[config.mk]
export PLATFORM = ihp-sg13g2
export DESIGN_NAME = dispatch_ctrl_flat
export DESIGN_NICKNAME = d
export VERILOG_FILES = /design/src/rtl/dispatch_ctrl_if.sv /design/src/rtl/dispatch_ctrl.sv /design/src/flat_wrapper.sv
export SDC_FILE = /design/constraint.sdc
export NUM_CORES = 1
export LEC_CHECK = 0
export BUFFER_PORTS_ARGS = -buffer_cell sg13g2_buf_2
export CAP_MARGIN = 30
export CORE_UTILIZATION = 54
export DETAILED_ROUTE_END_ITERATION = 8
export PLACE_DENSITY = 0.81
export SETUP_SLACK_MARGIN = 0.3
export SLEW_MARGIN = 20
export SYNTH_ARGS = -nofsm -noshare
export SYNTH_HDL_FRONTEND = slang
export SYNTH_SLANG_ARGS = --single-unit
export TNS_END_PERCENT = 30
[constraint.sdc]
create_clock -name clock -period 2.54 [get_ports clock]
set_input_delay 0.381 -clock clock [delete_from_list [all_inputs] [get_ports clock]]
set_output_delay 0.381 -clock clock [all_outputs]
set_load 0.02 [all_outputs]
[src/rtl/dispatch_ctrl_if.sv]
// Decode-to-dispatch group handshake.
// Decoder drives the master side, dispatch_ctrl the slave side.
interface dispatch_ctrl_if #(
  parameter int PAYLOAD_W = 29
);
  logic [3:0]             dec_vld_i;
  logic [4*PAYLOAD_W-1:0] dec_payload_i;
  logic [3:0]             dec_rs_id_i;
  logic                   dec_ready_o;

  modport master (
    output dec_vld_i,
    output dec_payload_i,
    output dec_rs_id_i,
    input  dec_ready_o
  );

  modport slave (
    input  dec_vld_i,
    input  dec_payload_i,
    input  dec_rs_id_i,
    output dec_ready_o
  );
endinterface

[src/rtl/dispatch_ctrl.sv]
// In-order 4-slot dispatch into two 2-port reservation stations.
// Optional stall counter: define DISPATCH_PERF_CNT_EN.
module dispatch_ctrl #(
  parameter int PAYLOAD_W = 29,
  parameter int RS_DEPTH  = 8,
  parameter int CNT_W     = 4
) (
  input  logic                   clock,
  input  logic                   reset_n,
  input  logic                   retire_flush_i,
  dispatch_ctrl_if.slave         dec,
  output logic [1:0]             rs0_wr_vld_o,
  output logic [2*PAYLOAD_W-1:0] rs0_wr_data_o,
  output logic [1:0]             rs1_wr_vld_o,
  output logic [2*PAYLOAD_W-1:0] rs1_wr_data_o,
  input  logic [1:0]             rs0_free_i,
  input  logic [1:0]             rs1_free_i,
  output logic                   illegal_o,
  output logic [1:0]             illegal_slot_o,
  output logic [31:0]            stall_cnt_o
);

  localparam int SW = CNT_W + 1;
  localparam logic [CNT_W-1:0] DEPTH =
    CNT_W'(RS_DEPTH);

  typedef enum logic {
    RUN  = 1'b0,
    HALT = 1'b1
  } state_e;

  state_e                 state_q, state_d;
  logic [3:0]             grp_vld_q, grp_vld_d;
  logic [3:0]             grp_rs_q, grp_rs_d;
  logic [PAYLOAD_W-1:0]   grp_pay_q [4];
  logic [PAYLOAD_W-1:0]   grp_pay_d [4];
  logic [CNT_W-1:0]       credit0_q, credit0_d;
  logic [CNT_W-1:0]       credit1_q, credit1_d;

  logic                   run;
  logic                   flush;
  logic [3:0]             disp;
  logic                   ill_hit;
  logic [1:0]             ill_idx;
  logic                   stop;
  logic [1:0]             n0, n1;
  logic [PAYLOAD_W-1:0]   d0 [2];
  logic [PAYLOAD_W-1:0]   d1 [2];
  logic                   all_go;
  logic                   load;
  logic [SW-1:0]          c0_sum, c1_sum;
`ifdef DISPATCH_PERF_CNT_EN
  logic                   blk_res;
  logic [31:0]            stall_q, stall_d;
`endif

  assign run   = (state_q == RUN);
  assign flush = retire_flush_i;

  // Oldest-first walk: pick dispatching slots and fill RS ports
  always_comb begin
    disp    = '0;
    ill_hit = 1'b0;
    ill_idx = '0;
    stop    = 1'b0;
    n0      = '0;
    n1      = '0;
    d0[0]   = '0;
    d0[1]   = '0;
    d1[0]   = '0;
    d1[1]   = '0;
`ifdef DISPATCH_PERF_CNT_EN
    blk_res = 1'b0;
`endif
    for (int s = 0; s < 4; s++) begin
      if (run && grp_vld_q[s] && !stop) begin
        if (grp_pay_q[s][PAYLOAD_W-1]) begin
          ill_hit = 1'b1;
          ill_idx = 2'(s);
          stop    = 1'b1;
        end else if (!grp_rs_q[s]) begin
          if (n0 != 2'd2 &&
              credit0_q > CNT_W'(n0)) begin
            d0[n0[0]] = grp_pay_q[s];
            n0        = n0 + 2'd1;
            disp[s]   = 1'b1;
          end else begin
            stop = 1'b1;
`ifdef DISPATCH_PERF_CNT_EN
            blk_res = 1'b1;
`endif
          end
        end else begin
          if (n1 != 2'd2 &&
              credit1_q > CNT_W'(n1)) begin
            d1[n1[0]] = grp_pay_q[s];
            n1        = n1 + 2'd1;
            disp[s]   = 1'b1;
          end else begin
            stop = 1'b1;
`ifdef DISPATCH_PERF_CNT_EN
            blk_res = 1'b1;
`endif
          end
        end
      end
    end
  end

  assign all_go = ((grp_vld_q & ~disp) == 4'b0);
  assign dec.dec_ready_o = run & ~flush & all_go;
  assign load = dec.dec_ready_o & (|dec.dec_vld_i);

  assign rs0_wr_vld_o = flush ? 2'b00 :
                        {n0[1], n0[1] | n0[0]};
  assign rs1_wr_vld_o = flush ? 2'b00 :
                        {n1[1], n1[1] | n1[0]};
  assign rs0_wr_data_o = {d0[1], d0[0]};
  assign rs1_wr_data_o = {d1[1], d1[0]};

  assign illegal_o      = ill_hit & ~flush;
  assign illegal_slot_o = ill_idx;

  // Credits: return frees, consume writes, clamp at depth
  always_comb begin
    c0_sum = {1'b0, credit0_q}
           + SW'(rs0_free_i) - SW'(n0);
    c1_sum = {1'b0, credit1_q}
           + SW'(rs1_free_i) - SW'(n1);
    credit0_d = (c0_sum > SW'(RS_DEPTH)) ?
                DEPTH : c0_sum[CNT_W-1:0];
    credit1_d = (c1_sum > SW'(RS_DEPTH)) ?
                DEPTH : c1_sum[CNT_W-1:0];
    if (flush) begin
      credit0_d = DEPTH;
      credit1_d = DEPTH;
    end
  end

  // Holding register and RUN/HALT next state
  always_comb begin
    state_d   = state_q;
    grp_vld_d = grp_vld_q & ~disp;
    grp_rs_d  = grp_rs_q;
    for (int s = 0; s < 4; s++) begin
      grp_pay_d[s] = grp_pay_q[s];
    end
    if (ill_hit) begin
      grp_vld_d = '0;
      state_d   = HALT;
    end
    if (load) begin
      grp_vld_d = dec.dec_vld_i;
      grp_rs_d  = dec.dec_rs_id_i;
      for (int s = 0; s < 4; s++) begin
        grp_pay_d[s] =
          dec.dec_payload_i[s*PAYLOAD_W +: PAYLOAD_W];
      end
    end
    if (flush) begin
      grp_vld_d = '0;
      state_d   = RUN;
    end
  end

  // State, holding register and credit flops
  always_ff @(posedge clock or negedge reset_n) begin
    if (!reset_n) begin
      state_q   <= RUN;
      grp_vld_q <= '0;
      grp_rs_q  <= '0;
      for (int s = 0; s < 4; s++) begin
        grp_pay_q[s] <= '0;
      end
      credit0_q <= DEPTH;
      credit1_q <= DEPTH;
    end else begin
      state_q   <= state_d;
      grp_vld_q <= grp_vld_d;
      grp_rs_q  <= grp_rs_d;
      for (int s = 0; s < 4; s++) begin
        grp_pay_q[s] <= grp_pay_d[s];
      end
      credit0_q <= credit0_d;
      credit1_q <= credit1_d;
    end
  end

`ifdef DISPATCH_PERF_CNT_EN
  // Count cycles where a held slot waits on credit or port
  always_comb begin
    stall_d = stall_q;
    if (run && (|grp_vld_q) && blk_res) begin
      stall_d = stall_q + 32'd1;
    end
  end

  // Stall counter; survives flush, cleared by reset
  always_ff @(posedge clock or negedge reset_n) begin
    if (!reset_n) begin
      stall_q <= '0;
    end else begin
      stall_q <= stall_d;
    end
  end

  assign stall_cnt_o = stall_q;
`else
  assign stall_cnt_o = '0;
`endif

endmodule
[src/flat_wrapper.sv]
// flat-port wrapper written by rule: the top's interface ports become plain ports
module dispatch_ctrl_flat 
#(
  parameter int PAYLOAD_W = 29,
  parameter int RS_DEPTH  = 8,
  parameter int CNT_W     = 4
)
  (clock, reset_n, retire_flush_i, rs0_wr_vld_o, rs0_wr_data_o, rs1_wr_vld_o, rs1_wr_data_o, rs0_free_i, rs1_free_i, illegal_o, illegal_slot_o, stall_cnt_o, dec_dec_vld_i, dec_dec_payload_i, dec_dec_rs_id_i, dec_dec_ready_o);
  dispatch_ctrl_if #(.PAYLOAD_W(PAYLOAD_W)) dec_i ();
  input  logic clock;
  input  logic reset_n;
  input  logic retire_flush_i;
  output logic [1:0] rs0_wr_vld_o;
  output logic [2*PAYLOAD_W-1:0] rs0_wr_data_o;
  output logic [1:0] rs1_wr_vld_o;
  output logic [2*PAYLOAD_W-1:0] rs1_wr_data_o;
  input  logic [1:0] rs0_free_i;
  input  logic [1:0] rs1_free_i;
  output logic illegal_o;
  output logic [1:0] illegal_slot_o;
  output logic [31:0] stall_cnt_o;
  input wire logic [$bits(dec_i.dec_vld_i)-1:0] dec_dec_vld_i;
  input wire logic [$bits(dec_i.dec_payload_i)-1:0] dec_dec_payload_i;
  input wire logic [$bits(dec_i.dec_rs_id_i)-1:0] dec_dec_rs_id_i;
  output wire logic [$bits(dec_i.dec_ready_o)-1:0] dec_dec_ready_o;
  assign dec_i.dec_vld_i = dec_dec_vld_i;
  assign dec_i.dec_payload_i = dec_dec_payload_i;
  assign dec_i.dec_rs_id_i = dec_dec_rs_id_i;
  assign dec_dec_ready_o = dec_i.dec_ready_o;
  dispatch_ctrl #(.PAYLOAD_W(PAYLOAD_W), .RS_DEPTH(RS_DEPTH), .CNT_W(CNT_W)) u_core (.clock(clock), .reset_n(reset_n), .retire_flush_i(retire_flush_i), .dec(dec_i), .rs0_wr_vld_o(rs0_wr_vld_o), .rs0_wr_data_o(rs0_wr_data_o), .rs1_wr_vld_o(rs1_wr_vld_o), .rs1_wr_data_o(rs1_wr_data_o), .rs0_free_i(rs0_free_i), .rs1_free_i(rs1_free_i), .illegal_o(illegal_o), .illegal_slot_o(illegal_slot_o), .stall_cnt_o(stall_cnt_o));
endmodule
# --- Word level (Yosys, flattened, before mapping) ---
# Index checks and enable logic that the tools add are counted.
totals:
  in_bits: 131
  ramBits: 0
  output_inout_bits: 156
  latchBits: 0
  mem_count: 0
  word_cells: 230
  romBits: 0
  reg_bits: 133
classes:
  mux: 142
  reduce_logical: 25
  bitwise: 16
  mul: 0
  n_addsub: 10
  n_lt_le_gt_ge: 22
  n_div: 0
  eq_ne: 6
  n_shift: 0
op_table:
  columns: ["op", "count"]
  rows:
  - ["$mux 58", 24]
  - ["$bwmux 58", 6]
  - ["$mux 29", 12]
  - ["$demux 29 s1", 6]
  - ["$mux 2", 37]
  - ["$mux 28", 2]
  - ["$mux 1", 48]
  - ["$mux 4", 7]
  - ["$gt 4x2->1", 6]
  - ["$logic_and 1x1->1", 19]
  - ["$add 2x1->2 const B", 6]
  - ["$ge 2x2->1 const B", 6]
  - ["$lt 2x1->1 const B", 6]
  - ["$ne 2x2->1 const B", 6]
  - ["$not 1->2", 6]
  - ["$add 4x2->5", 2]
  - ["$gt 5x4->1 const B", 2]
  - ["$sub 5x2->5", 2]
  - ["$gt 4x1->1 const B", 2]
  - ["$and 1x1->1", 4]
  - ["$and 4x4->4", 1]
  - ["$logic_not 4->1", 1]
  - ["$not 4->4", 1]
  - ["$reduce_or 4->1", 1]
  - ["4 further kinds", 8]

# --- Logic depth before layout (Yosys ltp) ---
# Gate-level depths: netlist (run 1).
depth:
  depth_word: 30
  depth_mapped: 21
  ltp_nobuf: 12

# --- Least setup slack after synthesis (run 1) ---
# No wires, ideal clock.
synth_timing:
  kind: "register to register"
  startpoint: "reg u_core.credit1_q[2]"
  endpoint: "reg u_core.grp_pay_q[115] in the netlist's numbering"
  path_buffers: 8
  path_slack_ns: 0.162
  required_time_ns: 2.418
  setup_ns: 0.122
  path_stages_with_launch: 20
  period_less_slack_ns: 2.378
  arrival_time_ns: 2.256
  cell_sequence: "dfrbpq_1 buf_8 nor2_2 nand3_1 buf_4 a221oi_1 buf_2 or3_1 a22oi_1 buf_2 a21o_1 nor4_2 a21o_2 and2_1 buf_4 nor2b_2 buf_8 buf_16 buf_16 mux2_1"
synth_via:
  elab_chain_len: 28
  word_cells_on_any_way: 79
  classes_between: "3 x add/sub; 6 x order compare; 5 x eq/ne; 49 x mux; 4 x bitwise; 12 x reduce/logical"
synth_rtl:
  columns: ["element", "line_no", "source"]
  rows:
  - ["start, declared", "dispatch_ctrl.sv:38", "logic [CNT_W-1:0] credit1_q, credit1_d;"]
  - ["start signal, assigned", "dispatch_ctrl.sv:185", "credit1_q <= credit1_d;"]
  - ["$gt 4x1->1", "dispatch_ctrl.sv:95", "credit1_q > CNT_W'(n1)) begin"]
  - ["$mux 1", "dispatch_ctrl.sv:94", "if (n1 != 2'd2 &&"]
  - ["$mux 2", "dispatch_ctrl.sv:81", "end else if (!grp_rs_q[s]) begin"]
  - ["$mux 2", "dispatch_ctrl.sv:77", "if (grp_pay_q[s][PAYLOAD_W-1]) begin"]
  - ["$mux 2", "dispatch_ctrl.sv:76", "if (run && grp_vld_q[s] && !stop) begin"]
  - ["$gt 4x2->1 or $ne 2x2->1 (tied branches)", "dispatch_ctrl.sv:95, dispatch_ctrl.sv:94", null]
  - ["$logic_and 1x1->1", "dispatch_ctrl.sv:94", null]
  - ["$mux 2", "dispatch_ctrl.sv:94", null]
  - ["[... 13 more ...]", null, null]
  - ["$mux 1", "dispatch_ctrl.sv:77", null]
  - ["$mux 1", "dispatch_ctrl.sv:76", null]
  - ["$not 4->4 (*)", "dispatch_ctrl.sv:110", "assign all_go = ((grp_vld_q & ~disp) == 4'b0);"]
  - ["$and 4x4->4 (*)", "dispatch_ctrl.sv:110", null]
  - ["$logic_not 4->1 (*)", "dispatch_ctrl.sv:110", null]
  - ["$and 1x1->1 (*)", "dispatch_ctrl.sv:111", "assign dec.dec_ready_o = run & ~flush & all_go;"]
  - ["named net dec_dec_ready_o", "flat_wrapper.sv:25", "output wire logic [$bits(dec_i.dec_ready_o)-1:0] dec_dec_ready_o;"]
  - ["$and 1x1->1 (*)", "dispatch_ctrl.sv:112", "assign load = dec.dec_ready_o & (|dec.dec_vld_i);"]
  - ["end signal, assigned by index", "dispatch_ctrl.sv:182", "grp_pay_q[s] <= grp_pay_d[s];"]
  - ["end, declared", "dispatch_ctrl.sv:35", "logic [PAYLOAD_W-1:0] grp_pay_q [4];"]
# Mark *: on every way through the listed nets, which the timed path passes. The rest lies on a longest branch.
# A chain may end at the register's enable or synchronous reset.

# --- Final worst setup path (run 1) ---
layout_timing:
  startpoint: "reg u_core.credit0_q[0]"
  endpoint: "out dec_dec_ready_o"
layout_via:
  elab_chain_len: 27
  word_cells_on_any_way: 78
  classes_between: "3 x add/sub; 6 x order compare; 5 x eq/ne; 49 x mux; 3 x bitwise; 12 x reduce/logical"
layout_rtl:
  columns: ["element", "line_no", "source"]
  rows:
  - ["start, declared", "dispatch_ctrl.sv:37", "logic [CNT_W-1:0] credit0_q, credit0_d;"]
  - ["start signal, assigned", "dispatch_ctrl.sv:184", "credit0_q <= credit0_d;"]
  - ["$gt 4x1->1", "dispatch_ctrl.sv:83", "credit0_q > CNT_W'(n0)) begin"]
  - ["$mux 1", "dispatch_ctrl.sv:82", "if (n0 != 2'd2 &&"]
  - ["$mux 2", "dispatch_ctrl.sv:81", null]
  - ["$mux 2", "dispatch_ctrl.sv:77", null]
  - ["$mux 2", "dispatch_ctrl.sv:76", null]
  - ["$gt 4x2->1 or $ne 2x2->1 (tied branches)", "dispatch_ctrl.sv:83, dispatch_ctrl.sv:82", null]
  - ["$logic_and 1x1->1", "dispatch_ctrl.sv:82", null]
  - ["$mux 2", "dispatch_ctrl.sv:82", null]
  - ["[... 11 more ...]", null, null]
  - ["$mux 1", "dispatch_ctrl.sv:82", null]
  - ["$mux 1", "dispatch_ctrl.sv:81", null]
  - ["$mux 1", "dispatch_ctrl.sv:77", null]
  - ["$mux 1", "dispatch_ctrl.sv:76", null]
  - ["$not 4->4 (*)", "dispatch_ctrl.sv:110", null]
  - ["$and 4x4->4 (*)", "dispatch_ctrl.sv:110", null]
  - ["$logic_not 4->1 (*)", "dispatch_ctrl.sv:110", null]
  - ["$and 1x1->1 (*)", "dispatch_ctrl.sv:111", null]
  - ["end, declared", "flat_wrapper.sv:25", null]
# Every way passes the cells marked *; elsewhere a longest branch is shown, timed or not.

==> impl_results.md, run 1 <==
- Layout area overhead: 47.6%
- First-pass GRT wire length: 69900 µm
- Total CTS buffers: 49
- Endpoints failing hold: 0
- Failing checks: max-fanout violations, negative setup slack
- Total die area: 42900 µm²
- Clk_skew: 7.65 ps
- Horiz. Die Dim: 207 µm
- Metal2 Resource Use GR: 36.4%
- Clock sinks: 133
- GPL Wtd Cong: 0.583
- Routed WL: 52700 µm
- Max-cap check violation count: 0
- Slew @ Worst Pin: 314 ps
- Max Slew Vio Count: 0
- Tot Pwr: 13100 µW
- Post-Syn Area per Cell: 16.1 µm²
- Ys Warns: 1
- Metal4 Track Usage GR: 0.654%
- Clock root buffer: buf_8
- Largest net degree at the start of global routing: 17
- Tcrit/Tclk final: 116%
- Leakage: 0.645 µW
- H-tree levels: 5
- Well Taps: 0
- PD cells: 555 nW/µm²
- Mapped cell area: 16000 µm²
- Gr usage total: 14.4%
- Relative slew slack: 87.5%
- Max-fanout violation count: 1
- Setup CP Type: register to primary output
- DP HPWL: 35500 µm
- Yosys cell types: 37
- Clock Latency Late Sink: 370 ps
- Crit end category: primary output
- Required @ worst endpoint: 2160 ps
- CTS clk-pin slew, worst paths: 30 ps
- DRC marker count from the first detailed-route iteration: 1079
- Clk buf depth: 3
- Via count: 10.1k
- Port Buffers: 250
- Die Span Y: 207 µm
- Top FF cell, synth: dfrbpq_1
- Crit path DAT: 2560 ps
- Min Tclk post-route: 2940 ps
- R2R cell count: 21
- First-pass iteration count of the detailed router: 6
- Starting Density: 54.8%
- Total gr overflow: 0
- Nets: 1587
- Drt wl/cell: 36.2 µm
- Setup crit start kind: register
- Ratio of cells with drive above 1 in the final layout: 38.1%
- VDD IR-drop max: 12.0 mV
- Post-Syn Instances: 991
- Count of state elements after synthesis: 133
- # diodes: 0
- Final WS setup: -401 ps
- ANT nets after route: 0
- Via-per-instance ratio: 6.90
- Endpoints failing setup: 246
- Hold Buf Count CTS: 0
- Synth area leaders: dfrbpq_1, mux2_1, a22oi_1, nand2_1, o21ai_1
- Core area: 29100 µm²
- Vias in the first global route: 9352
- # rows: 45
- I/O pin total: 287
- Top cell type's share of synthesized area: 40.8%
- Register area share after synthesis: 40.8%
- Fin util: 80.9%
- Metal3 Use GR: 22.0%
- Critical path fanouts, max: 4
- Fmax: 340 MHz
- Tightest Hold Check Type: primary input to register
- Most Crowded Layer GR: Metal2
- Worst hold stages: 2
- DRC viols: 0
- Unrepaired setup endpoints after global routing: yes
- Status: complete, but fails checks
- CTS tree: done
- Initial antenna violation count: 0
- Biggest area consumer among synthesized cells: dfrbpq_1
## layout by cell type, fill, tap and decap left out, drive strengths merged, types with 3 or more instances in the layout
cell / n
nor4: 4
nand4: 7
nor3: 11
a221oi: 33
tielo: 36
o21ai: 74
nor2: 34
inv: 54
nand2: 108
nand2b: 14
nand3: 11
a21oi: 52
and3: 35
buf: 546
nand3b: 3
xnor2: 5
nor2b: 15
dfrbpq: 133
xor2: 5
and2: 43
a22oi: 95
mux2: 124
a21o: 11
## kinds of logic (layout without fill, tap and decap cells)
family                    Yosys count  after routing  synth area share (%)
DFF                               133            133                  40.8
buffers and inverters             167            600                  10.4
and+or+nand+nor                   291            291                  16.3
xor gates and xnor gates           10             10                 0.908
other                               1             36                0.0454
AOI/OAI and AO/OA                 265            265                  17.5
muxes                             124            124                  14.1
## stage by stage
stage	setup TNS (ps)	cell area [µm²]	std cells	setup WS (ps)	hold WS, ps
3_3_place_gp	-1.84	18500	1307	-1.84	317
2_1_floorplan	0	16300	1026	244	305
4_1_cts	-12950	22000	1408	-183	172
5_1_grt	-93650	23600	1459	-482	162
6_report	-72440	23600	1459	-401	202
3_5_place_dp	-2130	18500	1307	-54.8	324
## metal layers
| layer | wire [µm] | part of all wire, % | up-vias |
|---|---|---|---|
| Metal5 | 70 | 0.13 | - |
| Metal4 | 5310 | 10 | 10 |
| Metal3 | 21500 | 41 | 719 |
| Metal2 | 25800 | 49 | 4818 |
| Metal1 | - | - | 4525 |
## registers in the layout (all words and copies together) (netlist names)
register          cells
u_core.credit0_q      4
u_core.grp_pay_q    116
u_core.state_q        1
u_core.grp_vld_q      4
u_core.grp_rs_q       4
u_core.credit1_q      4
## Yosys cell counts (all sizes together) (33+ instances only)
master  instances
nand2         108
buf           118
dfrbpq        133
and2           43
nor2           34
a22oi          95
a21oi          52
o21ai          74
mux2          124
a221oi         33
inv            49
and3           35
## worst max-delay path, cell delays in order (launching register included)
cell and delay, ps:
dfrbpq_1 180, inv_1 100, nand3_1 160, a221oi_1 180, buf_2 140, buf_1 100, or3_1 90, a22oi_1 120
buf_1 100, a21o_1 140, nor4_2 200, buf_1 120, buf_1 80, buf_1 80, a21o_2 120, and2_2 120
buf_8 80, buf_8 70
## path summary, 6_finish.rpt
path | start | endpoint | slack (ps)
worst max-delay path | u_core.credit0_q[0] | dec_dec_ready_o | -400
worst min-delay path | dec_dec_payload_i[96] | u_core.grp_pay_q[9] | 200
worst max register to register | u_core.credit0_q[0] | u_core.grp_pay_q[81] | -380
worst min register to register | u_core.grp_pay_q[23] | u_core.grp_pay_q[23] | 340
max in group asynchronous | reset_n | u_core.grp_pay_q[21] | 1530
min in group asynchronous | reset_n | u_core.grp_pay_q[86] | 310
## layout make-up
| class | instances | area, µm² |
|---|---|---|
| clock buffers | 49 | 1500 |
| clock inverters | 5 | 27.2 |
| fillers | 967 | 5560 |
| inverters | 49 | 269 |
| multi-input cells | 690 | 8290 |
| flip-flops and latches | 133 | 6530 |
| tie cells | 36 | 261 |
| repair buffers | 497 | 6710 |
## where the power goes
| part | internal [µW] | total (µW) | switching, µW |
|---|---|---|---|
| clock | 1870 | 2680 | 814 |
| combinational | 2920 | 5300 | 2380 |
| sequential | 4310 | 5110 | 797 |
## repair_timing
item / CTS / global route
setup buffers: 47 / 51
setup endpoints to repair: 249 / 251
resized for setup: 204 / 148
gates cloned: 0 / 0
endpoints found under the hold margin: 0 / 0
pin swaps: 34 / 38
(Power assumes the default switching activity.)
==> run 2: changes to the inputs <==
--- a/config.mk
+++ b/config.mk
@@ -8,6 +8,7 @@
 export BUFFER_PORTS_ARGS = -buffer_cell sg13g2_buf_2
 export CAP_MARGIN = 30
 export CORE_UTILIZATION = 54
+export CTS_BUF_LIST = sg13g2_buf_16
 export DETAILED_ROUTE_END_ITERATION = 8
 export PLACE_DENSITY = 0.81
 export SETUP_SLACK_MARGIN = 0.3
==> run 2 against run 1 <==
The flow still finishes with violations (max-fanout violations, negative setup slack); flip-flop and latch count is the same; clock power rose by 41%; critical path depth fell by 3; hold slack gained 65 ps; final area rose by 1.4%; largest cell class unchanged.
==> impl_results.md, run 2 (synthesized netlist as in run 1, its figures left out) <==
- Leakage: 0.635 µW (was 0.645 µW)
- VDD IR-drop max: 22.5 mV (was 12.0 mV)
- First-pass iteration count of the detailed router: 4 (was 6)
- Tcrit/Tclk final: 113% (was 116%)
- Clock root buffer: buf_16 (was buf_8)
- Slew @ Worst Pin: 411 ps (was 314 ps)
- Routed WL: 53400 µm (was 52700 µm)
- Ratio of cells with drive above 1 in the final layout: 37.2% (was 38.1%)
- Min Tclk post-route: 2880 ps (was 2940 ps)
- # diodes: 0 (unchanged)
- Setup crit start kind: register (unchanged)
- Sw frac: 29.5% (was 30.5%)
- TNS Setup: -56700 ps (was -72440 ps)
- Die Span Y: 207 µm (unchanged)
- Total die area: 42900 µm² (unchanged)
- Setup CP Type: register to primary output (unchanged)
- Total gr overflow: 0 (unchanged)
- Clock Power Share: 26.8% (was 20.5%)
- Relative slew slack: 83.6% (was 87.5%)
- Max Slew Vio Count: 0 (unchanged)
- Via count: 10.1k (about the same)
- CP peak stage delay: 210 ps (was 200 ps)
- Most frequent cells in the layout: buf_2, dfrbpq_1, mux2_1 (was buf_2, dfrbpq_1, buf_8)
- Port Buffers: 250 (unchanged)
- Initial antenna violation count: 0 (unchanged)
- Clk_skew: 5.28 ps (was 7.65 ps)
- Required @ worst endpoint: 2160 ps (about the same)
- Pint: 9930 µW (was 9100 µW)
- Crit end category: primary output (unchanged)
- Critical path fanouts, max: 6 (was 4)
- Layout area overhead: 49.7% (was 47.6%)
- Final std cells w/o fill: 1440 (was 1459)
- Largest net degree at the start of global routing: 17 (unchanged)
- ANT nets after route: 0 (unchanged)
- Max-cap check violation count: 0 (unchanged)
- Top reg by flops: u_core.grp_pay_q (unchanged)
- Core area: 29100 µm² (unchanged)
- Total CTS buffers: 49 (unchanged)
- Vias in the first global route: 9466 (was 9352)
- Starting Density: 54.8% (unchanged)
- Max reg flops: 116 (unchanged)
- Tightest Hold Check Type: primary input to register (unchanged)
- CP max-delay cell: dfrbpq_2 (was nor4_2)
- Unrepaired setup endpoints after global routing: yes (unchanged)
- First-pass GRT wire length: 72200 µm (was 69900 µm)
- Gr usage total: 14.9% (was 14.4%)
- CTS tree: done (unchanged)
- Net switching power: 4150 µW (was 3990 µW)
- GPL Wtd Cong: 0.583 (unchanged)
- Fmax: 347 MHz (was 340 MHz)
- CP bufs+invs: 5 (was 9)
- DRC marker count from the first detailed-route iteration: 1110 (was 1079)
- Status: complete, but fails checks (unchanged)
- Delay-heaviest family, CP: simple AND/OR/NAND/NOR gates (was buffers and inverters)
- CP Cell Sequence: nor2b_2 -> and2_1 -> a221oi_1 -> buf_1 -> buf_2 -> o21ai_1 -> nand2b_1 -> and2_2 -> nor4_2 -> nand2_2 -> buf_8 -> buf_16 -> o21ai_1 -> buf_2 (was inv_1 -> nand3_1 -> a221oi_1 -> buf_2 -> buf_1 -> or3_1 -> a22oi_1 -> buf_1 -> a21o_1 -> nor4_2 -> buf_1 -> buf_1 -> buf_1 -> a21o_2 -> and2_2 -> buf_8 -> buf_8)
- Hold Buf Count CTS: 0 (unchanged)
- DRC viols: 0 (unchanged)
- DP HPWL: 35500 µm (unchanged)
- Tot Pwr: 14100 µW (was 13100 µW)
- Endpoints failing hold: 0 (unchanged)
- Sequential Power Share: 36.4% (was 39.0%)
- Well Taps: 0 (unchanged)
- Clk buf depth: 3 (unchanged)
- Crit path DAT: 2500 ps (was 2560 ps)
- Clock sinks: 133 (unchanged)
- Failing checks: max-fanout violations, negative setup slack (unchanged)
- # rows: 45 (unchanged)
- Filler instances: 941 (was 967)
- Via-per-instance ratio: 7.02 (was 6.90)
- Logic pwr share: 36.9% (was 40.5%)
- Horiz. Die Dim: 207 µm (unchanged)
- I/O pin total: 287 (unchanged)
- Most common library cell in the layout ignoring fill and taps: buf_2 (unchanged)
- PD cells: 589 nW/µm² (was 555 nW/µm²)
- CTS clk-pin slew, worst paths: 20 ps (was 30 ps)
- Drt wl/cell: 37.1 µm (was 36.2 µm)
- Endpoints failing setup: 244 (was 246)
- Final WS setup: -340 ps (was -401 ps)
- Max-fanout violation count: 1 (unchanged)
- Nets: 1568 (was 1587)
- DP Cell Count: 1307 (unchanged)
- Clock Latency Late Sink: 290 ps (was 370 ps)
- H-tree levels: 5 (unchanged)
[run 2: changes by cell type in the layout (fill, tap and decap cells not counted), sizes merged]
cell	change
buf	-19
[run 2: layout make-up]
| type | instances | area [µm²] | area share, % |
|---|---|---|---|
| Clock buffer | 49 | 2220 | 9.29 |
| Timing Repair Buffer | 478 | 6360 | 26.6 |
| Tie cell | 36 | 261 | 1.09 |
| Clock inverter | 5 | 27.2 | 0.114 |
| Multi-Input combinational cell | 690 | 8250 | 34.5 |
| Sequential cell | 133 | 6530 | 27.3 |
| Inverter | 49 | 270 | 1.13 |
[run 2: power groups by stage]
stage | clock network [µW] | registers (µW) | logic, µW
detailed placement | 0 | 5020 | 3760
finish | 3770 | 5120 | 5190
CTS | 3740 | 5040 | 4600
global route | 3870 | 5190 | 5450
global placement | 0 | 4990 | 3690
floorplan | 0 | 4750 | 3080
[run 2: worst register-to-register path, delay by kind of cell, from the launching register on]
kind            cells  stage delay, ps
simple gates        7            1090
compound gates      3             460
flops               1             210
buf+inv             6             750
mux                 1             200
[run 2: repair_timing]
item | in CTS | in global routing
setup buffers | 48 | 31
pin swaps | 36 | 40
setup endpoints to repair | 249 | 252
gates resized for setup | 217 | 102
[run 2: final timing paths]
check,start,endpoint,slack (ps),depth (start not counted)
min reg2reg,u_core.grp_pay_q[90],u_core.grp_pay_q[90],330,1
min in group asynchronous,reset_n,u_core.grp_vld_q[3],400,1
max in group asynchronous,reset_n,u_core.grp_pay_q[51],1430,4
min,retire_flush_i,u_core.grp_vld_q[0],270,2
max reg2reg,u_core.grp_rs_q[0],u_core.grp_rs_q[0],-300,17
max,u_core.grp_rs_q[0],rs0_wr_data_o[3],-340,14
[run 2: stage by stage]
stage                     utilization, %  hold WS (ps)  area [µm²]  setup WS, ps
after floorplan                        -           305       16300           244
after global placement              63.4           317       18500         -1.84
after detailed placement            63.4           324       18500         -54.8
after CTS                           78.3           254       22800         -87.9
after global routing                82.1           255       23900          -420
final                               82.1           266       23900          -340
[run 2: per-layer routing]
metal | vias to the layer above | wire length [µm] | global-route usage [%]
Metal5 | - | 117 | 0
Metal1 | 4492 | - | -
Metal2 | 4796 | 25700 | 37.8
Metal4 | 17 | 5720 | 1.01
Metal3 | 809 | 21900 | 22.6
==> run 3: changes to the inputs <==
--- a/config.mk
+++ b/config.mk
@@ -7,10 +7,10 @@
 export LEC_CHECK = 0
 export BUFFER_PORTS_ARGS = -buffer_cell sg13g2_buf_2
 export CAP_MARGIN = 30
-export CORE_UTILIZATION = 54
+export CORE_UTILIZATION = 45
 export CTS_BUF_LIST = sg13g2_buf_16
 export DETAILED_ROUTE_END_ITERATION = 8
-export PLACE_DENSITY = 0.81
+export PLACE_DENSITY = 0.69
 export SETUP_SLACK_MARGIN = 0.3
 export SLEW_MARGIN = 20
 export SYNTH_ARGS = -nofsm -noshare
==> run 3 against run 2 <==
The flow still finishes with violations (max-fanout violations, negative setup slack); largest cell class unchanged; first-iteration DRC count shrank 10%; wire length shrank 3.5%; critical path depth grew 13; via count shrank 2.3%; clock power is essentially flat; flip-flop and latch count is the same; combinational power is essentially flat.
==> impl_results.md, run 3 (synthesized netlist as in run 1, its figures left out) <==
- Clock root buffer: buf_16 (unchanged)
- Hold Path Sink: u_core.grp_pay_q[59] (was u_core.grp_vld_q[0])
- Min Tclk post-route: 2840 ps (was 2880 ps)
- Hold Buf Count CTS: 0 (unchanged)
- Unrepaired setup endpoints after global routing: yes (unchanged)
- Clock Latency Late Sink: 290 ps (about the same)
- Hold WS: 284 ps (was 266 ps)
- Via count: 9881 (was 10.1k)
- Routed WL: 51500 µm (was 53400 µm)
- Clk_skew: 6.53 ps (was 5.28 ps)
- Via-per-instance ratio: 6.73 (was 7.02)
- H-tree levels: 5 (unchanged)
- CTS tree: done (unchanged)
- Setup crit start kind: register (unchanged)
- R2R cell count: 23 (was 17)
- Slew @ Worst Pin: 336 ps (was 411 ps)
- Status: complete, but fails checks (unchanged)
- RR Startpoint: u_core.state_q (was u_core.grp_rs_q[0])
- CTS clk-pin slew, worst paths: 20 ps (about the same)
- R2r setup slk: -290 ps (was -300 ps)
- Relative slew slack: 86.6% (was 83.6%)
- DP Cell Count: 1302 (was 1307)
- First-pass iteration count of the detailed router: 5 (was 4)
- ANT nets after route: 0 (unchanged)
- Routed length on Metal3: 22000 µm (was 21900 µm)
- GPL Wtd Cong: 0.569 (was 0.583)
- Critical path fanouts, max: 3 (was 6)
- Final std cells w/o fill: 1469 (was 1440)
- Fmax: 353 MHz (was 347 MHz)
- Largest net degree at the start of global routing: 17 (unchanged)
- Worst hold stages: 2 (unchanged)
- Vias in the first global route: 9800 (was 9466)
- Most frequent cells in the layout: buf_2, buf_1, dfrbpq_1 (was buf_2, dfrbpq_1, mux2_1)
- R2R Path End: u_core.credit0_q[0] (was u_core.grp_rs_q[0])
- Tightest Hold Check Type: primary input to register (unchanged)
- DP HPWL: 36900 µm (was 35500 µm)
- Layout area overhead: 49.7% (about the same)
- Crit path DAT: 2460 ps (was 2500 ps)
- Top reg by flops: u_core.grp_pay_q (unchanged)
- Well Taps: 0 (unchanged)
- Port Buffers: 250 (unchanged)
- Tot Pwr: 14100 µW (about the same)
- Required @ worst endpoint: 2160 ps (about the same)
- Gr usage total: 13.2% (was 14.9%)
- # diodes: 0 (unchanged)
- Most common library cell in the layout ignoring fill and taps: buf_2 (unchanged)
- Final WS setup: -297 ps (was -340 ps)
- PD cells: 587 nW/µm² (was 589 nW/µm²)
- Clk buf depth: 3 (unchanged)
- Core area: 34900 µm² (was 29100 µm²)
- HP Start: dec_dec_payload_i[30] (was retire_flush_i)
- Starting Density: 45.9% (was 54.8%)
- Setup CP Type: register to primary output (unchanged)
- Die Span Y: 223 µm (was 207 µm)
- Failing checks: max-fanout violations, negative setup slack (unchanged)
- Total CTS buffers: 49 (unchanged)
- Endpoints failing hold: 0 (unchanged)
- Fin util: 68.6% (was 82.1%)
- Max reg flops: 116 (unchanged)
- WL Metal4: 5070 µm (was 5720 µm)
- Endpoints failing setup: 168 (was 244)
- Max Slew Vio Count: 0 (unchanged)
- Max-cap check violation count: 0 (unchanged)
- DRC viols: 0 (unchanged)
- Pre-CTS setup slack: 43.6 ps (was -54.8 ps)
- Tcrit/Tclk final: 112% (was 113%)
- Leakage: 0.962 µW (was 0.635 µW)
- # rows: 49 (was 45)
- Total die area: 49900 µm² (was 42900 µm²)
- Clock sinks: 133 (unchanged)
- Initial antenna violation count: 0 (unchanged)
- Ratio of cells with drive above 1 in the final layout: 35.7% (was 37.2%)
- Total gr overflow: 0 (unchanged)
- Drt wl/cell: 35.1 µm (was 37.1 µm)
- VDD IR-drop max: 11.1 mV (was 22.5 mV)
- First-pass GRT wire length: 75700 µm (was 72200 µm)
- I/O pin total: 287 (unchanged)
- Horiz. Die Dim: 223 µm (was 207 µm)
- WL Metal2: 24400 µm (was 25700 µm)
- Crit end category: primary output (unchanged)
- DRC marker count from the first detailed-route iteration: 996 (was 1110)
- Nets: 1597 (was 1568)
- Max-fanout violation count: 1 (unchanged)
-- run 3: cell count changes in the layout (fill, tap and decap cells not counted) --
cell | previous run | this run
a21oi_1 | 16 | 22
a21oi_2 | 36 | 30
buf_1 | 116 | 143
buf_16 | 79 | 83
buf_2 | 248 | 267
buf_8 | 76 | 55
nand2_1 | 56 | 66
nand2_2 | 52 | 42
nor2_1 | 27 | 25
nor2_2 | 7 | 9
nor2b_1 | 7 | 8
nor2b_2 | 8 | 7
nor3_1 | 8 | 7
nor3_2 | 3 | 4
-- run 3: power by group --
part | switching, µW | internal [µW] | total [µW]
combinational | 2320 | 2880 | 5200
clock | 980 | 2800 | 3780
sequential | 764 | 4310 | 5080
-- run 3: metrics by stage --
step / area (µm²) / TNS (ps)
4_1_cts: 23600 / -2620
2_1_floorplan: 16300 / 0
5_1_grt: 23900 / -49030
3_5_place_dp: 18500 / 0
3_3_place_gp: 18500 / 0
6_report: 23900 / -22960
-- run 3: repair_timing --
action	in CTS	in global routing
gates resized for setup	252	39
setup buffers	101	12
cloned	0	0
pin swaps	55	12
setup endpoints to repair	246	249
-- run 3: how the worst max path moves through the flow --
| stage | from | end | slack (ps) | depth (start not counted) |
|---|---|---|---|---|
| 5_1_grt | u_core.state_q | illegal_slot_o[0] | -410 | 27 |
| 3_3_place_gp | u_core.credit1_q[1] | rs1_wr_data_o[55] | 70 | 13 |
| 6_report | u_core.state_q | illegal_slot_o[0] | -300 | 27 |
| 2_1_floorplan | u_core.credit1_q[2] | u_core.grp_pay_q[115] | 240 | 19 |
| 3_5_place_dp | u_core.credit1_q[1] | rs1_wr_data_o[34] | 40 | 13 |
| 4_1_cts | u_core.credit1_q[2] | rs0_wr_data_o[3] | -80 | 14 |
-- run 3: area by class of cell --
class	instances	area, µm²
Timing Repair Buffer	507	6420
Fill cell	1513	10900
Tie cell	36	261
Clock buffer	49	2220
Inverter	49	270
Sequential cell	133	6530
Clock inverter	5	27.2
Multi-Input combinational cell	690	8190
-- run 3: worst max-delay path, cell delays in order, from the launching register on --
cell and delay [ps]:
dfrbpq_2 190, buf_8 80, nor2b_2 70, buf_1 80
buf_1 70, buf_1 60, buf_1 70, buf_1 70
buf_2 80, buf_2 80, buf_2 70, buf_2 60
buf_2 60, buf_2 60, buf_2 60, buf_2 70
buf_2 70, buf_2 70, buf_2 70, buf_2 70
buf_2 80, buf_2 70, buf_1 60, buf_1 70
buf_1 70, buf_2 80, a21o_1 130, buf_8 90
-- run 3: routing by layer --
metal / global-route usage [%] / part of all wire, % / vias up
Metal1: - / - / 4525
Metal3: 19.9 / 43 / 668
Metal2: 32.9 / 47 / 4678
Metal5: 0.0756 / 0.23 / -
Metal4: 1.51 / 9.8 / 10
